==> config.mk <==
export PLATFORM = asap7
export DESIGN_NAME = mem_arbiter
export DESIGN_NICKNAME = d
export VERILOG_FILES = /design/src/rtl/mem_arb_pkg.sv /design/src/rtl/mem_arbiter_rr_arb2.sv /design/src/rtl/mem_arbiter.sv
export SDC_FILE = /design/constraint.sdc
export NUM_CORES = 1
export LEC_CHECK = 0
export BUFFER_PORTS_ARGS = -buffer_cell BUFx2_ASAP7_75t_R
export CAP_MARGIN = 15
export CORE_ASPECT_RATIO = 2
export CORE_MARGIN = 3
export CORE_UTILIZATION = 34
export CORNER = TC
export DETAILED_ROUTE_END_ITERATION = 10
export PLACE_DENSITY = 0.94
export SYNTH_ARGS = -nofsm -noshare
export SYNTH_HDL_FRONTEND = slang
export SYNTH_SLANG_ARGS = --single-unit
==> constraint.sdc <==
# times in ps, capacitances in fF
create_clock -name clk -period 240 [get_ports clk]
set_input_delay 12 -clock clk [delete_from_list [all_inputs] [get_ports clk]]
set_output_delay 12 -clock clk [all_outputs]
set_load 1 [all_outputs]
==> src/rtl/mem_arb_pkg.sv <==
// Shared types and constants for the unified-memory arbiter and boot sequencer.
package mem_arb_pkg;

  typedef enum logic [1:0] {
    BOOT  = 2'd0,
    DRAIN = 2'd1,
    RUN   = 2'd2
  } state_t;

  localparam int unsigned PORT_CPU = 0;
  localparam int unsigned PORT_LDR = 1;
  localparam int unsigned NPORTS   = 2;

endpackage

==> src/rtl/mem_arbiter_rr_arb2.sv <==
// Combinational two-way round-robin picker producing a one-hot grant.
module rr_arb2
  import mem_arb_pkg::*;
(
  input  logic [NPORTS-1:0] req,
  input  logic              last,
  input  logic [NPORTS-1:0] en,
  output logic [NPORTS-1:0] gnt
);

  logic [NPORTS-1:0] elig;

  // On a tie the port not granted last wins.
  always_comb begin
    elig = req & en;
    gnt  = elig;
    if (elig == 2'b11) begin
      gnt           = '0;
      gnt[PORT_CPU] = last;
      gnt[PORT_LDR] = ~last;
    end
  end

endmodule

==> src/rtl/mem_arbiter.sv <==
// Shares one synchronous-read memory between the CPU (port 0) and the loader (port 1),
// holding the CPU off during boot and arbitrating round-robin afterwards.
module mem_arbiter
  import mem_arb_pkg::*;
#(
  parameter int unsigned ADDR_W = 32,
  parameter int unsigned DATA_W = 32
) (
  input  logic              clk,
  input  logic              reset,
  input  logic              req0,
  input  logic              req1,
  input  logic              we0,
  input  logic              we1,
  input  logic [ADDR_W-1:0] addr0,
  input  logic [ADDR_W-1:0] addr1,
  input  logic [DATA_W-1:0] wdata0,
  input  logic [DATA_W-1:0] wdata1,
  output logic              gnt0,
  output logic              gnt1,
  output logic              rvalid0,
  output logic              rvalid1,
  output logic [DATA_W-1:0] rdata0,
  output logic [DATA_W-1:0] rdata1,
  input  logic              boot_done,
  output logic              cpu_hold,
  output logic              mem_re,
  output logic              mem_we,
  output logic [ADDR_W-1:0] mem_addr,
  output logic [DATA_W-1:0] mem_wdata,
  input  logic [DATA_W-1:0] mem_rdata
);

  state_t            state;
  state_t            state_nxt;
  logic              last;
  logic              rd_pend;
  logic              rd_own;
  logic [NPORTS-1:0] en;
  logic [NPORTS-1:0] gnt;

  always_ff @(posedge clk) begin
    if (reset) state <= BOOT;
    else       state <= state_nxt;
  end

  // DRAIN issues no grants, so the only read it can see is the one returning
  // this cycle; nothing is outstanding afterwards.
  always_comb begin
    state_nxt = state;
    case (state)
      BOOT:    if (boot_done) state_nxt = DRAIN;
      DRAIN:   state_nxt = RUN;
      RUN:     state_nxt = RUN;
      default: state_nxt = BOOT;
    endcase
  end

  always_comb begin
    en       = '0;
    cpu_hold = 1'b1;
    case (state)
      BOOT:    en[PORT_LDR] = 1'b1;
      RUN: begin
        en       = '1;
        cpu_hold = 1'b0;
      end
      default: en = '0;
    endcase
    if (reset) begin
      en       = '0;
      cpu_hold = 1'b1;
    end
  end

  rr_arb2 u_rr_arb2 (
    .req  ({req1, req0}),
    .last (last),
    .en   (en),
    .gnt  (gnt)
  );

  assign gnt0 = gnt[PORT_CPU];
  assign gnt1 = gnt[PORT_LDR];

  always_comb begin
    mem_re    = 1'b0;
    mem_we    = 1'b0;
    mem_addr  = '0;
    mem_wdata = '0;
    if (gnt[PORT_LDR]) begin
      mem_re    = ~we1;
      mem_we    = we1;
      mem_addr  = addr1;
      mem_wdata = wdata1;
    end else if (gnt[PORT_CPU]) begin
      mem_re    = ~we0;
      mem_we    = we0;
      mem_addr  = addr0;
      mem_wdata = wdata0;
    end
  end

  always_ff @(posedge clk) begin
    if (reset) begin
      last    <= 1'b0;
      rd_pend <= 1'b0;
      rd_own  <= 1'b0;
    end else begin
      rd_pend <= mem_re;
      if (|gnt) begin
        last   <= gnt[PORT_LDR];
        rd_own <= gnt[PORT_LDR];
      end
    end
  end

  // Read return is steered to the owning port; the other port sees zero.
  assign rvalid0 = ~reset & rd_pend & ~rd_own;
  assign rvalid1 = ~reset & rd_pend & rd_own;
  assign rdata0  = rvalid0 ? mem_rdata : DATA_W'(0);
  assign rdata1  = rvalid1 ? mem_rdata : DATA_W'(0);

endmodule

==> results_dict.tcl, run 1 <==
set metrics [dict create \
    finClkSkew_ps 0.151 \
    ant_nets 0 \
    ys_top_cells_by_count "AND2x2 (66), AND4x1 (66), AO22x2 (39)" \
    drt_iter0_drc 201 \
    slew_violations 0 \
    grt_use_total_pct 9.65 \
    worst_pin_slew_ps 95.0 \
    overflow 0 \
    cts_root_buf "BUFx4" \
    yosysSeqAreaShare_pct 4.15 \
    synthToLayoutAreaGrowth_pct 95.8 \
    status "finished, violations left" \
    dieArea_um2 235 \
    drt_wl_total_mm 2.08 \
    grt_pass1_wl_mm 2.73 \
    slew_headroom_pct 70.3 \
    fin_hold_ws_ps 1.21 \
    cts_buffers 3 \
    final_nets 718 \
    critical-path-max-stage-delay_ps 54 \
    finalSetupViolations 132 \
    hold_end "state[0]" \
    syn_avg_cell_area_um2 0.107 \
    peakVddDrop_uv 952 \
    cts_tree "built" \
    setup_tns_ps -2372 \
    end_kind "output port" \
    fillerInstances 380 \
    place.port_buffers 301 \
    dpl.hpwl_mm 1.76 \
    clkSlewWorstSetupHoldPaths_ps 11 \
    hold_viol 0 \
    grt_pass1_vias 4031 \
    yosysWarnings 1 \
    hp-class "in2reg" \
    h-tree-depth 1 \
    diodes 0 \
    cp_slowest_cell "DFFHQNx1" \
    row_count 46 \
    fmax_mhz 3730 \
    min_period_over_period_pct 112 \
    cp_data_required_time_ps 228 \
    cp_max_fo 35 \
    ys_ff_latch 4 \
    violations "negative setup slack" \
    worstSetupStartpointType "flip-flop" \
    final_cell_count_no_fill 642 \
    viasPerCell 6.77 \
    cts_sinks 4 \
    maxCapViolCount 0 \
    initial_core_util_pct 35.6 \
    coreArea_um2 79.1 \
    synth_cell_type_count 18 \
    syn_area_um2 28.1 \
    hold_depth 3 \
    dp.cells 627 \
    synth_top_area_share_pct 23.9 \
    worst_slack_ps -28.1 \
    drive_above_1_share_pct 80.2 \
    dr.pass1.iters 4 \
    async_reset_ff_share_pct 0 \
    rsz0062_at_grt "yes" \
    clock_latency_ps 44 \
    critPathArrivalTime_ps 256 \
    num_vias 4344 \
    regToRegSetupSlack_ps 37 \
    power.leakage_uw 0.0667 \
    critPathKind "reg2out" \
    fin_crit_ps 268 \
    wl_per_cell_um 3.24 \
    reg2reg_depth 4 \
    dieWidth_um 12.4 \
    timing.hold.worst.start "boot_done" \
    fp.dieH_um 18.9 \
    syn-num-nets 431 \
    ys.flop_type "DFFHQNx1" \
    path_cells "BUFx3 -> OR3x1 -> BUFx10 -> AO22x1 -> BUFx2" \
    crit-reg2reg-launch "rd_own" \
    yosysTopAreaCell "AND4x1" \
    drcViolationCount 0 \
    gp_congestion 0.612 \
    powerDensity_nw_per_um2 4070 \
    io_pins 302 \
    worst_r2r_endpoint "rd_own" \
    syn_inst 264 \
    clk_path_buf_depth 2 \
    yosys-top-cells-area "AND4x1 (24%), AND2x2 (21%), AO22x2 (20%)" \
    grt_max_degree 69 \
]
## per-layer routing
metal	wire (um)	track usage (%)	share of wire [%]
M2	534	14.3	26
M3	792	15.9	38
M4	466	10.9	22
M5	284	7.68	14
M6	0	0	0
M7	0	0	0
## cell type report
class / count / area [um2] / share of cell area [%]
Multi-Input combinational cell: 210 / 23.6 / 42.9
Sequential cell: 4 / 1.18 / 2.14
Tap cell: 92 / 2.68 / 4.87
Clock buffer: 4 / 0.379 / 0.688
Timing Repair Buffer: 324 / 26.9 / 48.8
Inverter: 8 / 0.379 / 0.688
## where the power goes
group          internal (uW)  switching, uW
sequential              22.3           1.29
clock                   26.2           9.54
combinational           98.3           66.4
total                    147           77.2
## cell families (layout without fill, tap and decap cells)
kind of cell,Yosys count,after routing,synth area share [%]
AND/OR/NAND/NOR,141,141,48.0
AO/OA/AOI/OAI,68,68,33.8
buffers and inverters,50,336,13.5
XOR/XNOR,1,1,0.570
flip-flops,4,4,4.15
## sequential cells by signal (all words and copies together), names as in the netlist
name	cells
rd_own	1
rd_pend	1
state	2
## how the worst max path moves through the flow
stage                      start       endpoint  slack (ps)
final                     rd_own   mem_addr[29]         -28
after floorplan           rd_own    mem_addr[0]          37
after global placement    rd_own   mem_wdata[0]          16
after detailed placement  rd_own  mem_wdata[11]          13
after global routing      rd_own   mem_wdata[0]         -37
after CTS                 rd_own  mem_wdata[30]         -26
## placed cells by master, fill, tap and decap left out
cell type	instances
AND3x1	2
AND2x2	63
AND2x4	3
BUFx6f	10
AND3x4	2
OR4x1	1
AO22x2	40
NAND2x1	1
INVx3	1
INVx1	7
AO22x1	27
BUFx10	2
XOR2x2	1
BUFx4	3
AO33x2	1
AND4x1	66
DFFHQNx2	1
BUFx3	89
OR3x1	2
AND5x2	1
BUFx12f	5
BUFx2	219
DFFHQNx1	3
## worst max-delay path, delay by kind of cell, from the launching register on
kind,cells,cell delay (ps)
buffers and inverters,3,81
AND/OR/NAND/NOR,1,37
AO/OA/AOI/OAI,1,32
flip-flops,1,54
## what timing repair did
action                                 4_1_cts  5_1_grt
setup buffers                                1        3
gates resized for setup                     63       55
setup endpoints to repair                  100      132
endpoints found under the hold margin        2        0
cloned                                       2        3
hold buffers                                 2        0
## per-stage QoR
step | worst slack (ps) | total power [uW] | util, % | area, um2
after global routing | -36.7 | 233 | 69.6 | 55.1
after CTS | -25.7 | 218 | 66.8 | 52.9
after detailed placement | 12.8 | 174 | 64.3 | 50.9
after global placement | 16.4 | 172 | 64.3 | 50.9
final | -28.1 | 224 | 69.6 | 55.1
after floorplan | 37.0 | 95.8 | - | 28.1
Note: power is estimated with default switching activity, not from simulation.
==> inputs of run 2 (changes only) <==
==> constraint.sdc (replaced) <==
# times in ps, capacitances in fF
create_clock -name clk -period 240 [get_ports clk]
set_input_delay 48 -clock clk [delete_from_list [all_inputs] [get_ports clk]]
set_output_delay 48 -clock clk [all_outputs]
set_load 1 [all_outputs]
==> results_dict.tcl, run 2 (same netlist as run 1, synthesis figures left out) <==
set metrics [dict create \
    critPathKind "reg2out" \
    worst_slack_ps -64.1 \
    dpl.hpwl_mm 1.81 \
    dr.pass1.iters 4 \
    end_kind "output port" \
    grt_pass1_wl_mm 2.92 \
    io_pins 302 \
    initial_core_util_pct 35.6 \
    grt_pass1_vias 4293 \
    worst_pin_slew_ps 65.5 \
    cts_sinks 4 \
    setup_tns_ps -7528 \
    maxCapViolCount 0 \
    reg_top3 "state (2), rd_own (1), rd_pend (1)" \
    fin_crit_ps 304 \
    path_cells "NAND2x1 -> AND5x2 -> BUFx12f -> AO22x1 -> BUFx2" \
    drt_iter0_drc 137 \
    dieWidth_um 12.4 \
    swShare_pct 34.2 \
    clock_latency_ps 45 \
    cp_data_required_time_ps 192 \
    clk_path_buf_depth 2 \
    grt_max_degree 42 \
    critPathArrivalTime_ps 256 \
    rsz0062_at_grt "yes" \
    critical-path-max-stage-delay_ps 55 \
    wl_per_cell_um 3.35 \
    cp_slowest_cell "DFFHQNx1" \
    powerDensity_nw_per_um2 4120 \
    hold_buffers 0 \
    overflow 0 \
    drt_wl_total_mm 2.19 \
    clkSlewWorstSetupHoldPaths_ps 10 \
    finClkSkew_ps 1.60 \
    drive_above_1_share_pct 80.9 \
    regMostFlops "state" \
    dieArea_um2 235 \
    final_cell_mix "BUFx2 (207), BUFx3 (103), AND4x1 (66), AND2x2 (62), AO22x2 (40)" \
    num_vias 4434 \
    drcViolationCount 0 \
    worstSetupStartpointType "flip-flop" \
    final_nets 728 \
    sequentialPowerShare_pct 10.3 \
    ant_nets 0 \
    peakVddDrop_uv 1260 \
    diodes 0 \
    hp-class "in2reg" \
    row_count 46 \
    viasPerCell 6.80 \
    grt_use_total_pct 10.3 \
    slew_headroom_pct 79.5 \
    place.port_buffers 301 \
    coreArea_um2 79.1 \
    fp.dieH_um 18.9 \
    slew_violations 0 \
    synthToLayoutAreaGrowth_pct 102 \
    switchingPower_uw 80.2 \
    p_int_uw 154 \
    cts_buffers 3 \
    h-tree-depth 1 \
    fmax_mhz 3290 \
    cp_max_fo 36 \
    min_period_over_period_pct 127 \
    cts_tree "built" \
    finalSetupViolations 135 \
    crit_buf_inv 2 \
    final_common_cell "BUFx2" \
    fillerInstances 370 \
    preCtsSetupSlack_ps -23.6 \
    largest_register_ffs 2 \
    cts_root_buf "BUFx4" \
    crit_family "simple AND/OR/NAND/NOR gates" \
    comb_power_share_pct 74.6 \
    gp_congestion 0.611 \
    hold_viol 0 \
    pwr-share-clk_pct 15.2 \
    power.leakage_uw 0.0706 \
    status "finished, violations left" \
    violations "negative setup slack" \
]
-- run 2: what timing repair did --
item / 4_1_cts / 5_1_grt
endpoints found under the hold margin: 0 / 0
cloned: 9 / 2
setup buffers: 2 / 1
setup endpoints to repair: 135 / 135
gates resized for setup: 130 / 15
-- run 2: layout make-up --
type                    count  area, um2  share of cell area [%]
repair buffers            334       28.5                    50.2
well taps                  92       2.68                    4.72
multi-input cells         210       23.7                    41.7
flip-flops and latches      4       1.18                    2.08
clock buffers               4      0.379                   0.667
inverters                   8      0.394                   0.693
-- run 2: final timing paths --
kind              from             to  slack (ps)  cells past startpoint
max             rd_own  mem_wdata[30]         -64                      5
min          boot_done       state[0]          23                      2
max reg2reg   state[0]         rd_own          18                      5
min reg2reg   state[1]       state[0]          89                      2
-- run 2: metal layers --
layer / wire length [um] / part of all wire [%] / track usage, %
M2: 558 / 26 / 15.2
M3: 871 / 40 / 18.1
M4: 468 / 21 / 10.5
M5: 286 / 13 / 7.83
M6: 0 / 0 / 0
M7: 0 / 0 / 0
-- run 2: metrics by stage --
step                      power (uW)  instance area [um2]  utilization (%)  hold slack, ps  cells
final                            234                 56.8             71.8            22.6    652
after global routing             243                 56.8             71.8            22.3    652
after CTS                        232                 56.1             70.9            19.4    649
after detailed placement         181                 52.0             65.7            64.4    634
after global placement           178                 52.0             65.7            64.4    634
after floorplan                 95.8                 28.1                -            50.6    264
-- run 2: power groups by stage --
stage,logic (uW),clock network [uW],registers (uW)
floorplan,71.6,0,24.2
global placement,154,0,24.4
detailed placement,157,0,24.5
CTS,172,35.9,24.3
global route,181,37.5,24.2
finish,175,35.5,24.0
==> inputs of run 3 (changes only) <==
--- a/config.mk
+++ b/config.mk
@@ -5,14 +5,15 @@
 export SDC_FILE = /design/constraint.sdc
 export NUM_CORES = 1
 export LEC_CHECK = 0
+export ABC_AREA = 1
 export BUFFER_PORTS_ARGS = -buffer_cell BUFx2_ASAP7_75t_R
 export CAP_MARGIN = 15
 export CORE_ASPECT_RATIO = 2
 export CORE_MARGIN = 3
-export CORE_UTILIZATION = 34
+export CORE_UTILIZATION = 38
 export CORNER = TC
 export DETAILED_ROUTE_END_ITERATION = 10
-export PLACE_DENSITY = 0.94
+export PLACE_DENSITY = 0.93
 export SYNTH_ARGS = -nofsm -noshare
 export SYNTH_HDL_FRONTEND = slang
 export SYNTH_SLANG_ARGS = --single-unit
==> results_dict.tcl, run 3 <==
set metrics [dict create \
    drive_above_1_share_pct 66.4 \
    cts_buffers 3 \
    fillerInstances 352 \
    cp_data_required_time_ps 192 \
    reg_top3 "state (2), rd_own (1), rd_pend (1)" \
    ff_latch_area_um2 1.17 \
    num_vias 4920 \
    p_int_uw 178 \
    viasPerCell 6.54 \
    fp.dieH_um 19.8 \
    cts_root_buf "BUFx4" \
    place.port_buffers 301 \
    finalSetupViolations 134 \
    timing.hold.worst.start "boot_done" \
    syn_avg_cell_area_um2 0.111 \
    worst_slack_ps -73.5 \
    ys_top_cells_by_count "NAND2x1 (68), OAI21x1 (67), AND2x2 (66), NAND3x1 (66), BUFx2 (21)" \
    worst_pin_slew_ps 57.1 \
    multi_input_area_um2 35.7 \
    ant_nets 0 \
    dr.pass1.iters 6 \
    final_common_cell "BUFx2" \
    drt_iter0_drc 120 \
    syn_area_um2 36.4 \
    m4_usage_pct 8.33 \
    fmax_mhz 3190 \
    grt_pass1_vias 4787 \
    yosysTopAreaCell "NAND3x1" \
    grt_pass1_wl_mm 3.24 \
    row_count 50 \
    slew_violations 0 \
    largest_register_ffs 2 \
    initial_core_util_pct 39.3 \
    hold_viol 0 \
    synthToLayoutAreaGrowth_pct 111 \
    io_pins 302 \
    critPathArrivalTime_ps 265 \
    power.leakage_uw 0.103 \
    slew_headroom_pct 82.1 \
    worst_r2r_endpoint "rd_pend" \
    overflow 0 \
    swShare_pct 44.0 \
    cts_sinks 4 \
    violations "negative setup slack" \
    fin_crit_ps 313 \
    clkSlewWorstSetupHoldPaths_ps 10 \
    synth_comb_area_leader "simple AND/OR/NAND/NOR gates" \
    dieWidth_um 12.9 \
    diodes 0 \
    cp_max_fo 18 \
    pwr-share-clk_pct 9.6 \
    h-tree-depth 1 \
    grt_use_total_pct 10.6 \
    crit-reg2reg-launch "state[0]" \
    use_m2_pct 15.0 \
    critPathKind "reg2out" \
    drt_wl_total_mm 2.62 \
    grt_max_degree 32 \
    worstSetupStartpointType "flip-flop" \
    finClkSkew_ps 1.05 \
    final_nets 821 \
    gp_congestion 0.600 \
    async_reset_ff_share_pct 0 \
    synth.most_common_cell "NAND2x1" \
    peakVddDrop_uv 1800 \
    crit_path_start "state[0]" \
    min_period_over_period_pct 131 \
    end_kind "output port" \
    sequentialPowerShare_pct 7.3 \
    ys_ff_latch 4 \
    ys.flop_type "DFFHQNx1" \
    crit_end "mem_wdata[30]" \
    clock_latency_ps 44 \
    final_area_um2 76.6 \
    dieArea_um2 256 \
    synth-compound-area-share_pct 22.4 \
    final_cell_mix "BUFx2 (211), BUFx6f (85), NAND2x1 (68), OAI21x1 (67)" \
    synth_top_area_share_pct 29.1 \
    dpl.hpwl_mm 1.95 \
    cts_tree "built" \
    status "finished, violations left" \
    wl_per_cell_um 3.49 \
    place_area_um2 62.6 \
    rsz0062_at_grt "yes" \
    syn_inst 328 \
    clk_path_buf_depth 2 \
    coreArea_um2 92.6 \
    regToRegSetupSlack_ps 18 \
    maxCapViolCount 0 \
    syn-num-nets 495 \
    hold_buffers 0 \
    synth-simple-area-share_pct 64.1 \
    powerDensity_nw_per_um2 4140 \
    yosysWarnings 1 \
    grt_busiest_layer "M3" \
    yosysSeqAreaShare_pct 3.21 \
    drcViolationCount 0 \
    switchingPower_uw 139 \
    global_route.usage.m3_pct 20.1 \
    regMostFlops "state" \
    synth-xor-area-share_pct 0 \
    comb_power_share_pct 83.1 \
    preCtsSetupSlack_ps -36.0 \
    hp-class "in2reg" \
    synth_cell_type_count 19 \
    yosys-top-cells-area "NAND3x1 (29%), OAI21x1 (21%), NAND2x1 (16%)" \
    synth_fa_ha_area_share_pct 0 \
    reg2reg_depth 7 \
]
## run 3: metal layers
metal / up-vias / routed length, um
M2: 2441 / 594
M5: 0 / 419
M6: 0 / 0
M7: - / 0
M4: 224 / 431
M3: 523 / 1180
M1: 1732 / -
## run 3: power groups by stage
stage / logic [uW] / clock network [uW] / registers, uW
5_1_grt: 273 / 31.3 / 23.1
3_5_place_dp: 217 / 0 / 23.7
3_3_place_gp: 212 / 0 / 23.6
6_report: 264 / 30.4 / 23.0
4_1_cts: 242 / 30.2 / 23.0
2_1_floorplan: 104 / 0 / 23.7
## run 3: worst max-delay path, cell delays in order, from the launching register on
cell      delay, ps
DFFHQNx1         64
NAND2x2          23
AOI211x1         19
BUFx6f           30
BUFx12f          21
OAI21x1          21
NAND2x1          10
BUFx2            21
## run 3: worst min-delay path by stage
stage               end  slack [ps]  cells past startpoint
2_1_floorplan  state[0]          51                      1
3_3_place_gp   state[0]          69                      2
3_5_place_dp   state[0]          69                      2
4_1_cts        state[0]          22                      2
5_1_grt        state[0]          21                      2
6_report       state[0]          21                      2
## run 3: layout make-up
type	count	share of cell area [%]
repair buffers	356	47.1
multi-input cells	280	46.5
well taps	100	3.81
flip-flops and latches	4	1.52
inverters	9	0.590
clock buffers	3	0.400
## run 3: kinds of logic after synthesis
| group | after synthesis |
|---|---|
| AO/OA/AOI/OAI | 70 |
| buffers and inverters | 44 |
| flip-flops | 4 |
| AND/OR/NAND/NOR | 210 |
## run 3: timing repair
action                     in CTS  in global routing
cloned                          9                  3
resized for setup             171                118
setup buffers                   5                  2
pin swaps                      15                 25
setup endpoints to repair     135                135
## run 3: per-stage QoR
stage	hold slack [ps]	util, %	TNS, ps	total power [uW]	cells
floorplan	51.2	-	-55.7	127	328
global placement	68.8	67.6	-2917	236	730
detailed placement	68.9	67.6	-3403	240	730
CTS	21.6	76.3	-7183	296	747
global route	21.3	82.8	-9020	328	752
finish	21.4	82.8	-8323	317	752
